This run uses the IHP SG13G2 PDK with a modified .lib file. The gates' delay, capacitance and power values were changed, so the results differ from those of the original IHP SG13G2. The other PDK files (.lef, .gds, wire RC) are unchanged.

--- src/rtl/regfile_pkg.sv ---
// Shared definitions for the digit-serial register file: state encoding,
// default geometry and the width helper used by the top and its sequencer.
package regfile_pkg;

    localparam int unsigned RegfileXlen  = 32;
    localparam int unsigned RegfileNregs = 32;
    localparam int unsigned RegfileDigit = 1;

    typedef enum logic [1:0] {
        StIdle  = 2'd0,
        StShift = 2'd1,
        StDone  = 2'd2
    } seq_state_e;

    // Index width for n items, never narrower than one bit.
    function automatic int unsigned clog2_min1(input int unsigned n);
        return (n <= 32'd2) ? 32'd1 : $clog2(n);
    endfunction

endpackage

--- src/rtl/serial_seq_ctrl.sv ---
// Transfer sequencer: start/busy/done FSM, digit counter and the select and
// write-enable latches captured when a start is accepted in idle.
module serial_seq_ctrl
    import regfile_pkg::*;
#(
    parameter int unsigned NREGS = RegfileNregs,
    parameter int unsigned ND    = RegfileXlen / RegfileDigit,
    localparam int unsigned SelW = clog2_min1(NREGS),
    localparam int unsigned CntW = clog2_min1(ND)
) (
    input  logic            clk_i,
    input  logic            rst_ni,
    input  logic            start_i,
    input  logic [SelW-1:0] rd_sel_a_i,
    input  logic [SelW-1:0] rd_sel_b_i,
    input  logic [SelW-1:0] wr_sel_i,
    input  logic            wr_en_i,
    output logic            busy_o,
    output logic            done_o,
    output logic [CntW-1:0] cnt_o,
    output logic [SelW-1:0] sel_a_o,
    output logic [SelW-1:0] sel_b_o,
    output logic [SelW-1:0] wr_sel_o,
    output logic            wr_en_o
);

    seq_state_e      state_q, state_d;
    logic [CntW-1:0] cnt_q, cnt_d;
    logic [SelW-1:0] sel_a_q, sel_a_d;
    logic [SelW-1:0] sel_b_q, sel_b_d;
    logic [SelW-1:0] wr_sel_q, wr_sel_d;
    logic            wr_en_q, wr_en_d;

    always_comb begin
        state_d  = state_q;
        cnt_d    = cnt_q;
        sel_a_d  = sel_a_q;
        sel_b_d  = sel_b_q;
        wr_sel_d = wr_sel_q;
        wr_en_d  = wr_en_q;
        unique case (state_q)
            StIdle: begin
                if (start_i) begin
                    state_d  = StShift;
                    cnt_d    = '0;
                    sel_a_d  = rd_sel_a_i;
                    sel_b_d  = rd_sel_b_i;
                    wr_sel_d = wr_sel_i;
                    wr_en_d  = wr_en_i;
                end
            end
            StShift: begin
                // Counter returns to zero on the last digit so idle shows index 0.
                if (cnt_q == CntW'(ND - 1)) begin
                    state_d = StDone;
                    cnt_d   = '0;
                end else begin
                    cnt_d = cnt_q + CntW'(1);
                end
            end
            StDone: begin
                state_d = StIdle;
            end
            default: begin
                state_d = StIdle;
                cnt_d   = '0;
            end
        endcase
    end

    always_ff @(posedge clk_i or negedge rst_ni) begin
        if (!rst_ni) begin
            state_q  <= StIdle;
            cnt_q    <= '0;
            sel_a_q  <= '0;
            sel_b_q  <= '0;
            wr_sel_q <= '0;
            wr_en_q  <= 1'b0;
        end else begin
            state_q  <= state_d;
            cnt_q    <= cnt_d;
            sel_a_q  <= sel_a_d;
            sel_b_q  <= sel_b_d;
            wr_sel_q <= wr_sel_d;
            wr_en_q  <= wr_en_d;
        end
    end

    assign busy_o   = (state_q == StShift);
    assign done_o   = (state_q == StDone);
    assign cnt_o    = cnt_q;
    assign sel_a_o  = sel_a_q;
    assign sel_b_o  = sel_b_q;
    assign wr_sel_o = wr_sel_q;
    assign wr_en_o  = wr_en_q;

endmodule

--- src/rtl/serial_regfile.sv ---
// Digit-serial register file: two read ports and one write port streamed a
// digit per cycle, least-significant digit first, under a start/busy/done handshake.
module serial_regfile
    import regfile_pkg::*;
#(
    parameter int unsigned XLEN     = RegfileXlen,
    parameter int unsigned NREGS    = RegfileNregs,
    parameter int unsigned DIGIT    = RegfileDigit,
    parameter int unsigned ZERO_REG = 1,
    localparam int unsigned ND      = XLEN / DIGIT,
    localparam int unsigned SelW    = clog2_min1(NREGS),
    localparam int unsigned CntW    = clog2_min1(ND)
) (
    input  logic             clk,
    input  logic             rst,
    input  logic             start,
    input  logic [SelW-1:0]  rd_sel_a,
    input  logic [SelW-1:0]  rd_sel_b,
    input  logic [SelW-1:0]  wr_sel,
    input  logic             wr_en,
    input  logic [DIGIT-1:0] wr_data,
    output logic [DIGIT-1:0] rd_a,
    output logic [DIGIT-1:0] rd_b,
    output logic [CntW-1:0]  digit_idx,
    output logic             busy,
    output logic             done
);

    localparam int unsigned DigitSh = $clog2(DIGIT);
    localparam int unsigned OffW    = CntW + DigitSh;
    localparam bit          ZeroEn  = (ZERO_REG != 0);

    if ((XLEN % DIGIT) != 0) begin : g_bad_xlen
        $error("serial_regfile: XLEN must be a multiple of DIGIT");
    end
    if (!(DIGIT == 1 || DIGIT == 2 || DIGIT == 4 || DIGIT == 8)) begin : g_bad_digit
        $error("serial_regfile: DIGIT must be 1, 2, 4 or 8");
    end
    if (NREGS < 2 || (NREGS & (NREGS - 1)) != 0) begin : g_bad_nregs
        $error("serial_regfile: NREGS must be a power of two, at least 2");
    end

    logic [CntW-1:0] cnt;
    logic [SelW-1:0] sel_a_l, sel_b_l, wr_sel_l;
    logic            wr_en_l;
    logic            busy_w, done_w;
    logic [OffW-1:0] bit_off;
    logic            wr_ok;

    logic [XLEN-1:0] regs_q [NREGS];

    serial_seq_ctrl #(
        .NREGS (NREGS),
        .ND    (ND)
    ) u_ctrl (
        .clk_i      (clk),
        .rst_ni     (rst),
        .start_i    (start),
        .rd_sel_a_i (rd_sel_a),
        .rd_sel_b_i (rd_sel_b),
        .wr_sel_i   (wr_sel),
        .wr_en_i    (wr_en),
        .busy_o     (busy_w),
        .done_o     (done_w),
        .cnt_o      (cnt),
        .sel_a_o    (sel_a_l),
        .sel_b_o    (sel_b_l),
        .wr_sel_o   (wr_sel_l),
        .wr_en_o    (wr_en_l)
    );

    // DIGIT is a power of two, so the bit offset is the digit index shifted up.
    assign bit_off = OffW'(cnt) << DigitSh;
    assign wr_ok   = busy_w && wr_en_l && !(ZeroEn && (wr_sel_l == '0));

    always_ff @(posedge clk or negedge rst) begin
        if (!rst) begin
            for (int unsigned i = 0; i < NREGS; i++) begin
                regs_q[i] <= '0;
            end
        end else if (wr_ok) begin
            regs_q[wr_sel_l][bit_off +: DIGIT] <= wr_data;
        end
    end

    // Reads see the pre-write digit: the write lands on the edge ending the cycle.
    always_comb begin
        rd_a = '0;
        rd_b = '0;
        if (busy_w) begin
            if (!(ZeroEn && (sel_a_l == '0))) begin
                rd_a = regs_q[sel_a_l][bit_off +: DIGIT];
            end
            if (!(ZeroEn && (sel_b_l == '0))) begin
                rd_b = regs_q[sel_b_l][bit_off +: DIGIT];
            end
        end
    end

    assign digit_idx = cnt;
    assign busy      = busy_w;
    assign done      = done_w;

endmodule

--- config.mk ---
export PLATFORM = ihp-sg13g2
export DESIGN_NAME = serial_regfile
export DESIGN_NICKNAME = d
export VERILOG_FILES = /design/src/rtl/regfile_pkg.sv /design/src/rtl/serial_seq_ctrl.sv /design/src/rtl/serial_regfile.sv
export SDC_FILE = /design/constraint.sdc
export NUM_CORES = 2
export LEC_CHECK = 0
export ABC_AREA = 1
export ABC_CLOCK_PERIOD_IN_PS = 2100
export BUFFER_PORTS_ARGS = -buffer_cell sg13g2_buf_2
export CAP_MARGIN = 40
export CORE_MARGIN = 20
export CORE_UTILIZATION = 30
export CTS_CLUSTER_DIAMETER = 40
export DETAILED_ROUTE_END_ITERATION = 16
export GPL_ROUTABILITY_DRIVEN = 0
export LIB_FILES = /design/modified/sg13g2_stdcell_typ_1p20V_25C.lib
export PLACE_DENSITY = 0.49
export SLEW_MARGIN = 20
export SYNTH_ARGS = -nofsm -noshare
export SYNTH_HDL_FRONTEND = slang
export SYNTH_SLANG_ARGS = --single-unit
--- constraint.sdc ---
create_clock -name clk -period 2.1 [get_ports clk]
set_input_delay 0.21 -clock clk [delete_from_list [all_inputs] [get_ports clk]]
set_output_delay 0.21 -clock clk [all_outputs]
set_load 0.005 [all_outputs]
--- ihp-sg13g2_excerpts/config.mk ---
# Excerpt of ihp-sg13g2/config.mk
# A value set with ?= is a default, which the design's own settings replace.
export DONT_USE_CELLS += \
sg13g2_lgcp_1 \
sg13g2_sighold \
sg13g2_slgcp_1 \
sg13g2_dfrbp_2
export IO_PLACER_V ?= Metal2
export IO_PLACER_H ?= Metal3
export MIN_ROUTING_LAYER    ?= Metal2
export MAX_ROUTING_LAYER    ?= Metal5
--- ihp-sg13g2_excerpts/tech.lef ---
# Excerpt of ihp-sg13g2/lef/sg13g2_tech.lef
LAYER Metal1
  TYPE ROUTING ;
  DIRECTION HORIZONTAL ;
  PITCH 0.42 ;
  WIDTH 0.16 ;
END Metal1
LAYER Metal2
  TYPE ROUTING ;
  DIRECTION VERTICAL ;
  PITCH 0.48 ;
  WIDTH 0.20 ;
END Metal2
LAYER Metal3
  TYPE ROUTING ;
  DIRECTION HORIZONTAL ;
  PITCH 0.42 ;
  WIDTH 0.20 ;
END Metal3
LAYER Metal4
  TYPE ROUTING ;
  DIRECTION VERTICAL ;
  PITCH 0.48 ;
  WIDTH 0.20 ;
END Metal4
LAYER Metal5
  TYPE ROUTING ;
  DIRECTION HORIZONTAL ;
  PITCH 0.42 ;
  WIDTH 0.20 ;
END Metal5
# Excerpt of ihp-sg13g2/lef/sg13g2_stdcell.lef
SITE CoreSite
  CLASS CORE ;
  SIZE 0.48 BY 3.78 ;
END CoreSite
--- ihp-sg13g2_excerpts/setRC.tcl ---
# Excerpt of ihp-sg13g2/setRC.tcl
# kohm/um and pF/um, for estimates until the routed wires are extracted.
set_layer_rc -layer Metal2 -resistance 2.53519E-03 -capacitance 1.69121E-04
set_layer_rc -layer Metal3 -resistance 1.54329E-03 -capacitance 1.82832E-04
set_layer_rc -layer Metal4 -resistance 6.31424E-04 -capacitance 1.66454E-04
set_layer_rc -layer Metal5 -resistance 6.84051E-04 -capacitance 8.57431E-05
set_wire_rc -signal -resistance 2.07259E-03 -capacitance 1.73072E-04
set_wire_rc -clock -resistance 2.48603E-03 -capacitance 1.44812E-04
--- ihp-sg13g2_excerpts/modified/cells.lib ---
/* Modified .lib (not the original IHP SG13G2 values) */
/* An excerpt, not the whole library; the values are the modified ones that the flow read. It holds,
   for a selection of cell families, the type with the most instances after synthesis. It also
   covers part of the worst setup path after synthesis. Delay tables are given for some arcs of that
   path, cut to the rows and columns near its slews and loads. Further tables are examples, with
   their first few index points only. Other cells, attributes and tables are omitted. */
/* /design/modified/sg13g2_stdcell_typ_1p20V_25C.lib (modified) */
library (sg13g2_stdcell_typ_1p20V_25C) {
  delay_model : table_lookup;
  capacitive_load_unit (1,pf);
  leakage_power_unit : "1pW";
  time_unit : "1ns";
  voltage_unit : "1V";
  input_threshold_pct_fall : 50;
  input_threshold_pct_rise : 50;
  nom_voltage : 1.2;
  output_threshold_pct_fall : 50;
  output_threshold_pct_rise : 50;
  slew_lower_threshold_pct_fall : 20;
  slew_lower_threshold_pct_rise : 20;
  slew_upper_threshold_pct_fall : 80;
  slew_upper_threshold_pct_rise : 80;
  power_lut_template (POWER_7x7ds1) {
    variable_1 : input_transition_time;
    variable_2 : total_output_net_capacitance;
  }
  lu_table_template (TIMING_DELAY_7x7ds1) {
    variable_1 : input_net_transition;
    variable_2 : total_output_net_capacitance;
  }
  power_lut_template (passive_POWER_7x1ds1) {
    variable_1 : input_transition_time;
  }
  cell (sg13g2_a21oi_1) {
    area : 9.072;
    cell_leakage_power : 202.624;
    pin (Y) {
      direction : "output";
      function : "!((A1*A2)+B1)";
      timing () {
        related_pin : "A1";
        timing_sense : negative_unate;
        timing_type : combinational;
        cell_rise (TIMING_DELAY_7x7ds1) {
          index_1 ("0.0186, 0.0966");
          index_2 ("0.001, 0.0234");
          values ( \
            "0.0408119, 0.155472", \
            "0.0632036, 0.183711" \
          );
        }
      }
    }
    pin (A1) {
      direction : "input";
      capacitance : 0.00217002;
    }
    pin (A2) {
      direction : "input";
      capacitance : 0.00219563;
    }
    pin (B1) {
      direction : "input";
      capacitance : 0.00207237;
    }
  }
  cell (sg13g2_and2_1) {
    area : 9.072;
    cell_leakage_power : 176.141;
    pin (X) {
      direction : "output";
      function : "(A*B)";
      timing () {
        related_pin : "A";
        timing_sense : positive_unate;
        timing_type : combinational;
        cell_rise (TIMING_DELAY_7x7ds1) {
          index_1 ("0.0186, 0.0966, 0.174");
          index_2 ("0.001, 0.0234");
          values ( \
            "0.0417674, 0.0851017", \
            "0.0620469, 0.105994", \
            "0.0753549, 0.119823" \
          );
        }
      }
    }
    pin (A) {
      direction : "input";
      capacitance : 0.00231373;
    }
    pin (B) {
      direction : "input";
      capacitance : 0.00230787;
    }
  }
  cell (sg13g2_buf_16) {
    area : 45.36;
    pin (X) {
      direction : "output";
      function : "A";
      timing () {
        related_pin : "A";
        timing_sense : positive_unate;
        timing_type : combinational;
        cell_fall (TIMING_DELAY_7x7ds1) {
          index_1 ("0.0186, 0.0966");
          index_2 ("0.001, 0.3744, 0.624");
          values ( \
            "0.0568106, 0.116604, 0.148781", \
            "0.0901413, 0.151099, 0.183197" \
          );
        }
      }
    }
    pin (A) {
      direction : "input";
      capacitance : 0.0155154;
    }
  }
  cell (sg13g2_buf_8) {
    area : 23.5872;
    cell_leakage_power : 1045.96;
    pin (X) {
      direction : "output";
      function : "A";
    }
    pin (A) {
      direction : "input";
      capacitance : 0.00779486;
    }
  }
  cell (sg13g2_dfrbpq_1) {
    area : 48.9888;
    cell_leakage_power : 893.403;
    pin (Q) {
      direction : "output";
      function : "IQ";
      timing () {
        related_pin : "CLK";
        timing_sense : non_unate;
        timing_type : rising_edge;
        cell_rise (TIMING_DELAY_7x7ds1) {
          index_1 ("0.0186, 0.0966, 0.174");
          index_2 ("0.001, 0.0234, 0.039");
          values ( \
            "0.0922241, 0.130718, 0.156274", \
            "0.114391, 0.153224, 0.178849", \
            "0.129536, 0.168297, 0.193916" \
          );
        }
      }
    }
    pin (CLK) {
      direction : "input";
      capacitance : 0.00252041;
      internal_power () {
        rise_power (passive_POWER_7x1ds1) {
          index_1 ("0.0186, 0.0966");
          values ( \
            "0.00894791, 0.00863501" \
          );
        }
      }
    }
    pin (D) {
      direction : "input";
      capacitance : 0.00129185;
    }
    pin (RESET_B) {
      direction : "input";
      capacitance : 0.00462886;
    }
    ff (IQ,IQN) {
      clear : "RESET_B'";
      clocked_on : "CLK";
      next_state : "D";
    }
  }
  cell (sg13g2_inv_1) {
    area : 5.4432;
    cell_leakage_power : 74.9738;
    pin (Y) {
      direction : "output";
      function : "!(A)";
    }
    pin (A) {
      direction : "input";
      capacitance : 0.00232263;
    }
  }
  cell (sg13g2_inv_2) {
    area : 7.2576;
    pin (Y) {
      direction : "output";
      function : "!(A)";
      timing () {
        related_pin : "A";
        timing_sense : negative_unate;
        timing_type : combinational;
        cell_fall (TIMING_DELAY_7x7ds1) {
          index_1 ("0.0186, 0.0966");
          index_2 ("0.001, 0.0468, 0.078");
          values ( \
            "0.0160916, 0.0666502, 0.0987251", \
            "0.0318228, 0.109042, 0.144187" \
          );
        }
      }
    }
    pin (A) {
      direction : "input";
      capacitance : 0.00459665;
    }
  }
  cell (sg13g2_mux2_1) {
    area : 18.144;
    cell_leakage_power : 433.557;
    pin (X) {
      direction : "output";
      function : "(!S*A0)+(S*A1)";
      timing () {
        related_pin : "A0";
        timing_sense : positive_unate;
        timing_type : combinational;
        cell_rise (TIMING_DELAY_7x7ds1) {
          index_1 ("0.0186, 0.0966, 0.174");
          index_2 ("0.001, 0.0234, 0.039");
          values ( \
            "0.0505456, 0.0957274, 0.124127", \
            "0.0732667, 0.118661, 0.147123", \
            "0.0887282, 0.134694, 0.163247" \
          );
        }
      }
    }
    pin (A0) {
      direction : "input";
      capacitance : 0.00197419;
    }
    pin (A1) {
      direction : "input";
      capacitance : 0.00204807;
    }
    pin (S) {
      direction : "input";
      capacitance : 0.00358572;
    }
  }
  cell (sg13g2_nand2_1) {
    area : 7.2576;
    cell_leakage_power : 119.431;
    pin (Y) {
      direction : "output";
      function : "!(A*B)";
      timing () {
        related_pin : "A";
        timing_sense : negative_unate;
        timing_type : combinational;
        cell_rise (TIMING_DELAY_7x7ds1) {
          index_1 ("0.0186, 0.0966");
          index_2 ("0.001, 0.0234, 0.039");
          values ( \
            "0.0124949, 0.0477732, 0.0715528", \
            "0.0240381, 0.0712321, 0.0958601" \
          );
        }
      }
      internal_power () {
        related_pin : "B";
        rise_power (POWER_7x7ds1) {
          index_1 ("0.0186, 0.0966, 0.174");
          index_2 ("0.001, 0.0234");
          values ( \
            "0.00136189, 0.00146489", \
            "0.00125538, 0.00136985", \
            "0.0013366, 0.0013268" \
          );
        }
      }
    }
    pin (A) {
      direction : "input";
      capacitance : 0.00294365;
    }
    pin (B) {
      direction : "input";
      capacitance : 0.00303768;
    }
  }
  cell (sg13g2_nor2_1) {
    area : 7.2576;
    cell_leakage_power : 92.0451;
    pin (Y) {
      direction : "output";
      function : "!(A+B)";
    }
    pin (A) {
      direction : "input";
      capacitance : 0.00304068;
    }
    pin (B) {
      direction : "input";
      capacitance : 0.00291906;
    }
  }
  cell (sg13g2_nor2_2) {
    area : 10.8864;
    pin (Y) {
      direction : "output";
      function : "!(A+B)";
      timing () {
        related_pin : "A";
        timing_sense : negative_unate;
        timing_type : combinational;
        cell_rise (TIMING_DELAY_7x7ds1) {
          index_1 ("0.0186, 0.0966");
          index_2 ("0.001, 0.0234");
          values ( \
            "0.0283641, 0.0764662", \
            "0.0451642, 0.0985666" \
          );
        }
      }
    }
    pin (A) {
      direction : "input";
      capacitance : 0.00580332;
    }
    pin (B) {
      direction : "input";
      capacitance : 0.00560432;
    }
  }
  cell (sg13g2_o21ai_1) {
    area : 9.072;
    cell_leakage_power : 234.284;
    pin (Y) {
      direction : "output";
      function : "!((A1+A2)*B1)";
      timing () {
        related_pin : "A1";
        timing_sense : negative_unate;
        timing_type : combinational;
        cell_rise (TIMING_DELAY_7x7ds1) {
          index_1 ("0.0186, 0.0966, 0.174");
          index_2 ("0.001, 0.0234");
          values ( \
            "0.0574837, 0.192319", \
            "0.0819995, 0.220188", \
            "0.0979402, 0.244038" \
          );
        }
      }
      internal_power () {
        related_pin : "B1";
        rise_power (POWER_7x7ds1) {
          index_1 ("0.0186, 0.0966, 0.174");
          index_2 ("0.001, 0.0234");
          values ( \
            "0.00160531, 0.00209212", \
            "0.00145993, 0.00186839", \
            "0.00160048, 0.00173127" \
          );
        }
      }
    }
    pin (A1) {
      direction : "input";
      capacitance : 0.00300068;
    }
    pin (A2) {
      direction : "input";
      capacitance : 0.00297313;
    }
    pin (B1) {
      direction : "input";
      capacitance : 0.00285657;
    }
  }
}
The following results are with the modified .lib, not the original.
# [Yosys cells after proc, flatten, opt, wreduce, memory -nomap -nowiden]
# Cells that the tools add are included.
[op_classes] add_sub_neg=1 order_cmp=6 n_eq_ne=5 n_shift=2 mux=21 bitwise_logic=4 n_reduce_logical=12
[ops] operator="$bwmux W1024" n=1
[ops] operator="$bmux W32 S5" n=2
[ops] operator="$demux W32 S5" n=1
[ops] operator="$mux W32" n=5
[ops] operator="$shiftx A32 B6 Y1" n=2
[ops] operator="$ge A6 B6 Y1 const B" n=3
[ops] operator="$not A5 Y6" n=3
[ops] operator="$logic_not A5 Y1" n=3
[ops] operator="$pmux W5 S3" n=1
[ops] operator="$mux W5" n=2
[ops] operator="$lt A5 B6 Y1 const B" n=1
[ops] operator="$lt A6 B1 Y1 const B" n=1
[ops] operator="$reduce_and A2 Y1" n=3
[ops] operator="$add A5 B1 Y5 const B" n=1
[ops] operator="$demux W1 S5" n=1
[ops] operator="$eq A5 B5 Y1 const B" n=1
[ops] operator="$ge A5 B1 Y1 const B" n=1
[ops] operator="$mux W1" n=5
[ops] operator="$logic_and A1 B1 Y1" n=4
[ops] operator="$mux W2" n=2
[ops] operator="$pmux W2 S2" n=1
[ops] operator="$eq A2 B1 Y1 const B" n=1
[ops] operator="$eq A2 B2 Y1 const B" n=1
[ops] operator="$logic_not A2 Y1" n=1
[ops] operator="4 further kinds" n=4
[totals] regBits=1047 input_bits=20

# [Depth between registers and ports, before layout]
[depth] word_depth=7 ltp_mapped=22

# [Modules after synthesis]
# A second synthesis with hierarchy kept.
[hier_totals] hier_cells=9713 area_unflattened_um2=126743.1
[by_module_without_submodules] mod="serial_regfile" n_inst=1 cells_per_inst=9604 area_each_um2=124912.4 seq_area_each_um2=48596.9
[by_module_without_submodules] mod="serial_seq_ctrl" n_inst=1 cells_per_inst=109 area_each_um2=1830.7 seq_area_each_um2=1126.7

# [Worst setup path before layout]
# No wires, ideal clock.
[synth_path] path_type="reg-to-output" startpoint="register u_ctrl.sel_a_q[2] (netlist: u_ctrl.sel_a_o[2])" endpoint="output port rd_a" t_arrival_ns=0.838 t_required_ns=1.890 path_slack_ns=1.052 stages_incl_launch_ff=21 n_path_buf=5 path_cell_list="dfrbpq_1 -> buf_16 -> inv_8 -> buf_16 -> buf_16 -> buf_16 -> buf_16 -> nand2_1 -> nand3_1 -> nand3_1 -> nand2b_1 -> nand3_1 -> nand3_1 -> nand2_1 -> nand2b_1 -> nand2_1 -> nand2_2 -> nor2_2 -> nand2_2 -> nand2_2 -> inv_2"
[synth_via] elab_chain_cells=7 word_cells_on_any_way=8 cone_classes="1 x shift; 5 x mux; 1 x bitwise; 1 x reduce/logical"
[synth_lines] element="from (decl)" line_no="serial_seq_ctrl.sv:29" text="logic [SelW-1:0] sel_a_q, sel_a_d;"
[synth_lines] element="from (signal assigned)" line_no="serial_seq_ctrl.sv:82" text="sel_a_q <= sel_a_d;"
[synth_lines] element="$not A5 Y6 (implied by the code)" line_no="serial_regfile.sv:92" text="rd_a = regs_q[sel_a_l][bit_off +: DIGIT];"
[synth_lines] element="$bmux W32 S5" line_no="serial_regfile.sv:92"
[synth_lines] element="$mux W32 (implied by the code) (2 in series)" line_no="serial_regfile.sv:92"
[synth_lines] element="$shiftx A32 B6 Y1" line_no="serial_regfile.sv:92"
[synth_lines] element="$mux W1 *" line_no="serial_regfile.sv:91" text="if (!(ZeroEn && (sel_a_l == '0))) begin"
[synth_lines] element="$mux W1 *" line_no="serial_regfile.sv:90" text="if (busy_w) begin"
[synth_lines] element="to (decl)" line_no="serial_regfile.sv:22" text="output logic [DIGIT-1:0] rd_a,"
# Mark *: on every way between the ends. The rest lies on a longest branch, timed or not. The select of a mux whose other input is x is not followed.

# [Worst setup path after layout]
# Ends and elaborated chain as after synthesis.

# [The excerpt's cells in the synthesized netlist]
[synth_cells_by_type] cell="nand2_1" n=3934 total_area_um2=28551.4
[synth_cells_by_type] cell="dfrbpq_1" n=1015 total_area_um2=49723.6
[synth_cells_by_type] cell="o21ai_1" n=1004 total_area_um2=9108.3
[synth_cells_by_type] cell="inv_1" n=529 total_area_um2=2879.5
[synth_cells_by_type] cell="buf_8" n=361 total_area_um2=8515.0
[synth_cells_by_type] cell="nor2_1" n=97 total_area_um2=704.0
[synth_cells_by_type] cell="buf_16" n=67 total_area_um2=3039.1
[synth_cells_by_type] cell="and2_1" n=34 total_area_um2=308.4
[synth_cells_by_type] cell="inv_2" n=21 total_area_um2=152.4
[synth_cells_by_type] cell="nor2_2" n=20 total_area_um2=217.7
[synth_cells_by_type] cell="a21oi_1" n=18 total_area_um2=163.3
[synth_cells_by_type] cell="mux2_1" n=4 total_area_um2=72.6
[synth_cells_by_type] cell="other types (15)" n=2598 total_area_um2=24672.2
[synth_cells_by_type] cell="total" n=9702 total_area_um2=128107.5

# [Worst setup path after synthesis, arc by arc]
# No wires, ideal clock.
[synth_launch] path_type="reg-to-output" launch_clock_arrival_ns=0.0000
[synth_path_arcs] cell="dfrbpq_1" pins="CLK->Q" edge_in_out="rise->rise" input_transition_ns=0.0000 fanout=1 load_cap_pF=0.0158 arc_delay_ns=0.1123
[synth_path_arcs] cell="buf_16" pins="A->X" edge_in_out="rise->rise" input_transition_ns=0.0436 fanout=5 load_cap_pF=0.0502 arc_delay_ns=0.0700
[synth_path_arcs] cell="inv_8" pins="A->Y" edge_in_out="rise->fall" input_transition_ns=0.0247 fanout=1 load_cap_pF=0.0153 arc_delay_ns=0.0201
[synth_path_arcs] cell="buf_16" pins="A->X" edge_in_out="fall->fall" input_transition_ns=0.0125 fanout=7 load_cap_pF=0.0794 arc_delay_ns=0.0667
[synth_path_arcs] cell="buf_16" pins="A->X" edge_in_out="fall->fall" input_transition_ns=0.0274 fanout=7 load_cap_pF=0.0992 arc_delay_ns=0.0764
[synth_path_arcs] cell="buf_16" pins="A->X" edge_in_out="fall->fall" input_transition_ns=0.0311 fanout=10 load_cap_pF=0.0414 arc_delay_ns=0.0686
[synth_path_arcs] cell="buf_16" pins="A->X" edge_in_out="fall->fall" input_transition_ns=0.0217 fanout=10 load_cap_pF=0.0291 arc_delay_ns=0.0626
[synth_path_arcs] cell="nand2_1" pins="A->Y" edge_in_out="fall->rise" input_transition_ns=0.0194 fanout=1 load_cap_pF=0.0032 arc_delay_ns=0.0160
[synth_path_arcs] cell="nand3_1" pins="B->Y" edge_in_out="rise->fall" input_transition_ns=0.0146 fanout=1 load_cap_pF=0.0030 arc_delay_ns=0.0351
[synth_path_arcs] cell="nand3_1" pins="B->Y" edge_in_out="fall->rise" input_transition_ns=0.0294 fanout=1 load_cap_pF=0.0023 arc_delay_ns=0.0205
[synth_path_arcs] cell="nand2b_1" pins="A_N->Y" edge_in_out="rise->rise" input_transition_ns=0.0196 fanout=1 load_cap_pF=0.0032 arc_delay_ns=0.0324
[synth_path_arcs] cell="nand3_1" pins="B->Y" edge_in_out="rise->fall" input_transition_ns=0.0161 fanout=1 load_cap_pF=0.0030 arc_delay_ns=0.0354
[synth_path_arcs] cell="nand3_1" pins="B->Y" edge_in_out="fall->rise" input_transition_ns=0.0281 fanout=1 load_cap_pF=0.0032 arc_delay_ns=0.0216
[synth_path_arcs] cell="nand2_1" pins="B->Y" edge_in_out="rise->fall" input_transition_ns=0.0196 fanout=1 load_cap_pF=0.0023 arc_delay_ns=0.0223
[synth_path_arcs] cell="nand2b_1" pins="A_N->Y" edge_in_out="fall->fall" input_transition_ns=0.0144 fanout=1 load_cap_pF=0.0029 arc_delay_ns=0.0380
[synth_path_arcs] cell="nand2_1" pins="A->Y" edge_in_out="fall->rise" input_transition_ns=0.0180 fanout=1 load_cap_pF=0.0058 arc_delay_ns=0.0199
[synth_path_arcs] cell="nand2_2" pins="A->Y" edge_in_out="rise->fall" input_transition_ns=0.0207 fanout=1 load_cap_pF=0.0058 arc_delay_ns=0.0215
[synth_path_arcs] cell="nor2_2" pins="A->Y" edge_in_out="fall->rise" input_transition_ns=0.0168 fanout=1 load_cap_pF=0.0061 arc_delay_ns=0.0388
[synth_path_arcs] cell="nand2_2" pins="B->Y" edge_in_out="rise->fall" input_transition_ns=0.0306 fanout=1 load_cap_pF=0.0056 arc_delay_ns=0.0261
[synth_path_arcs] cell="nand2_2" pins="A->Y" edge_in_out="fall->rise" input_transition_ns=0.0174 fanout=1 load_cap_pF=0.0047 arc_delay_ns=0.0140
[synth_path_arcs] cell="inv_2" pins="A->Y" edge_in_out="rise->fall" input_transition_ns=0.0136 fanout=1 load_cap_pF=0.0050 arc_delay_ns=0.0193
[synth_capture] t_arrival_ns=0.8377 t_required_ns=1.8900 path_slack_ns=1.0523

The following results are with the modified .lib, not the original.
==> summary.md <==
| Metric | Value |
|---|---|
| Leakage power | `35.1 uW` |
| CTS tree | `built` |
| Root buf cell | `buf_16` |
| CP arrival | `1.83 ns` |
| Crit end category | `output port` |
| Synth top area cells | `dfrbpq_1 (39%), nand2_1 (22%), nand3_1 (11%)` |
| Die area | `481000 sq um` |
| Final setup fails | `0` |
| Fin cells | `10892` |
| Ys Warns | `1` |
| RSZ-0062 raised after global routing | `yes` |
| First-pass iteration count of the detailed router | `5` |
| Sequential area share after synthesis | `0.388` |
| All-layer global routing usage | `0.108` |
| Final #Nets | `10745` |
| Status | `finished, violations left` |
| Maximum vdd drop | `0.0436 V` |
| CP startpoint kind | `flip-flop` |
| DRT antenna net count | `0` |
| Worst hold path class | `input port to flip-flop` |
| Initial Util | `0.302` |
| Number of global-route vias before repair | `67471` |
| Die height | `693 um` |
| FMAX | `489 MHz` |
| Worst-skew pair later-pin latency | `0.39 ns` |
| Clock Pin Slew Worst Setup and Hold Paths | `0.02 ns` |
| Critical Path Fanout Max | `8` |
| First-pass GRT wire length | `582 mm` |
| Total CTS buffers | `333` |
| Initial antenna violation count | `7` |
| Count of input and output buffers | `28` |
| Synth Register Bits | `1015` |
| Die W | `693 um` |
| # Taps | `0` |
| WL/cell | `38.4 um` |
| Share of Yosys cell area claimed by the top area cell type | `0.388` |
| Max Root-Sink Buffers | `4` |
| Syn avg cell area | `13.2 sq um` |
| Period minus WS final | `2.04 ns` |
| GR Overflow Total | `0` |
| Syn_nets | `9722` |
| Fraction of layout instances using a drive strength above 1 | `0.117` |
| Initial drt markers | `5283` |
| Ports | `29` |
| Failing checks | `max-fanout violations` |
| Post-Route WL | `418 mm` |
| Clock Skews | `0.0116 ns` |
| Max-Cap Viols | `0` |
| Pins over their slew limit | `0` |
| Core area | `425000 sq um` |
| Synth cell types | `27` |
| Rows | `172` |
| # DRC | `0` |
| Slew headroom | `0.775` |
| Via/cell ratio | `6.56` |
| Largest net degree at the start of global routing | `17` |
| Max-fanout violation count | `2` |
| Final core utilization | `0.341` |
| Slew @ Worst Pin | `0.564 ns` |
| Fill count | `28123` |
| P&R area growth vs syn | `13.2%` |
| Synth top cells by count | `nand2_1 (3934), nand3_1 (1557), dfrbpq_1 (1015)` |
| Placed insts | `10335` |
| Vias after detailed routing | `71442` |
| Post-DP Area | `125000 sq um` |
| Final HPWL DP | `317 mm` |
| Setup Crit Path Kind | `flip-flop to output port` |
| Crit share post-route | `0.974` |
| Final hold violations | `0` |
| Design Area, Final | `145000 sq um` |
| Largest area contributor in the netlist | `dfrbpq_1` |
| WP data required | `1.89 ns` |
| Ys flop type | `dfrbpq_1` |
| Htree depth | `6` |
| PwrDens | `523 nW/um^2` |
| Post-Syn Instances | `9702` |
| Most frequent cell after synthesis | `nand2_1` |
| Clock Sink Count | `1015` |
| Synth Cell Area | `128000 sq um` |
[timing repair]
item                                   4_1_cts  5_1_grt
hold buffers                                22        0
pin swaps                                   31       15
setup endpoints to repair                    2        2
setup buffers                               35        1
gates resized for setup                    419       63
endpoints found under the hold margin       16        0
[layer usage]
| metal | vias up | track usage | wire length, um |
|---|---|---|---|
| Metal1 | 33975 | - | - |
| Metal2 | 34317 | 0.243 | 193000 |
| Metal3 | 3061 | 0.187 | 198000 |
| Metal4 | 89 | 0.00649 | 26500 |
| Metal5 | - | 0.000403 | 1280 |
[power breakdown]
group	switching [uW]	internal, uW
registers	1420	22000
clock network	8800	14700
logic	21400	7540
[cells in the final DEF (no fill, tap or decap), types with 120 or more instances in the layout]
master and count:
nand2_1 3922, buf_4 120, nand3_1 1557, buf_1 877
inv_1 524, buf_16 355, dfrbpq_1 1008, buf_8 157
buf_2 398, o21ai_1 1004, nand2b_1 485
[registers in the layout, summed over array words and instances (netlist names)]
signal           count
u_ctrl.sel_a_o       5
u_ctrl.sel_b_o       5
u_ctrl.wr_en_o       1
regs_q             992
u_ctrl.wr_sel_o      5
u_ctrl.state_q       2
u_ctrl.cnt_o         5
[through the flow]
| stage | TNS (ns) | hold WS, ns | total power [uW] | setup WS [ns] |
|---|---|---|---|---|
| finish | 0 | 0.139 | 75900 | 0.0555 |
| global route | -0.264 | 0.0112 | 79600 | -0.186 |
| CTS | -0.0945 | 0.00269 | 75000 | -0.0945 |
| detailed placement | 0 | 0.165 | 50100 | 0.0315 |
| global placement | 0 | 0.163 | 50100 | 0.0110 |
| floorplan | 0 | 0.157 | 40900 | 1.05 |
[kinds of logic after synthesis]
| logic type | count (synthesis) | synth area share |
|---|---|---|
| mux | 4 | 0.000567 |
| simple gates | 6281 | 0.391 |
| compound gates | 1022 | 0.0724 |
| flops | 1015 | 0.388 |
| buf+inv | 1380 | 0.148 |
[area by class of cell]
| class | count | area (sq um) | area share |
|---|---|---|---|
| Multi-Input combinational cell | 7307 | 59500 | 0.410 |
| Sequential cell | 1015 | 49700 | 0.343 |
| Timing Repair Buffer | 1509 | 15200 | 0.105 |
| Clock buffer | 420 | 16600 | 0.115 |
| Antenna cell | 6 | 32.7 | 0.000225 |
| Inverter | 559 | 3210 | 0.0222 |
| Clock inverter | 76 | 624 | 0.00431 |
[critical path, cell delays in order (launching register included)]
cell and delay (ns):
dfrbpq_2 0.20, buf_16 0.11, buf_1 0.11, buf_1 0.20, nand2_1 0.05, nand3_1 0.02, nor2b_1 0.07, nand3_1 0.04
nand3_1 0.04, nand3_1 0.23, nand2_1 0.05, inv_1 0.03, nand2b_1 0.03, nand2_1 0.02, nand2_1 0.04, nor2_2 0.03
nand2_2 0.03, nand2_2 0.03, inv_4 0.04, buf_8 0.06
[final timing paths]
check	endpoint	startpoint	slack (ns)	depth (start not counted)
max in group asynchronous	regs_q[314]$_DFFE_PN0P_	rst	1.29	6
hold reg to reg	regs_q[148]$_DFFE_PN0P_	regs_q[148]$_DFFE_PN0P_	0.17	2
min in group asynchronous	regs_q[60]$_DFFE_PN0P_	rst	0.19	3
hold / removal	u_ctrl.sel_b_o[0]$_DFFE_PN0P_	start	0.14	4
setup reg to reg	regs_q[383]$_DFFE_PN0P_	u_ctrl.cnt_o[4]$_DFFE_PN0P_	0.42	7
setup / recovery	rd_a	u_ctrl.sel_a_o[2]$_DFFE_PN0P_	0.06	19
No activity file was read; power rests on OpenSTA's default activity.
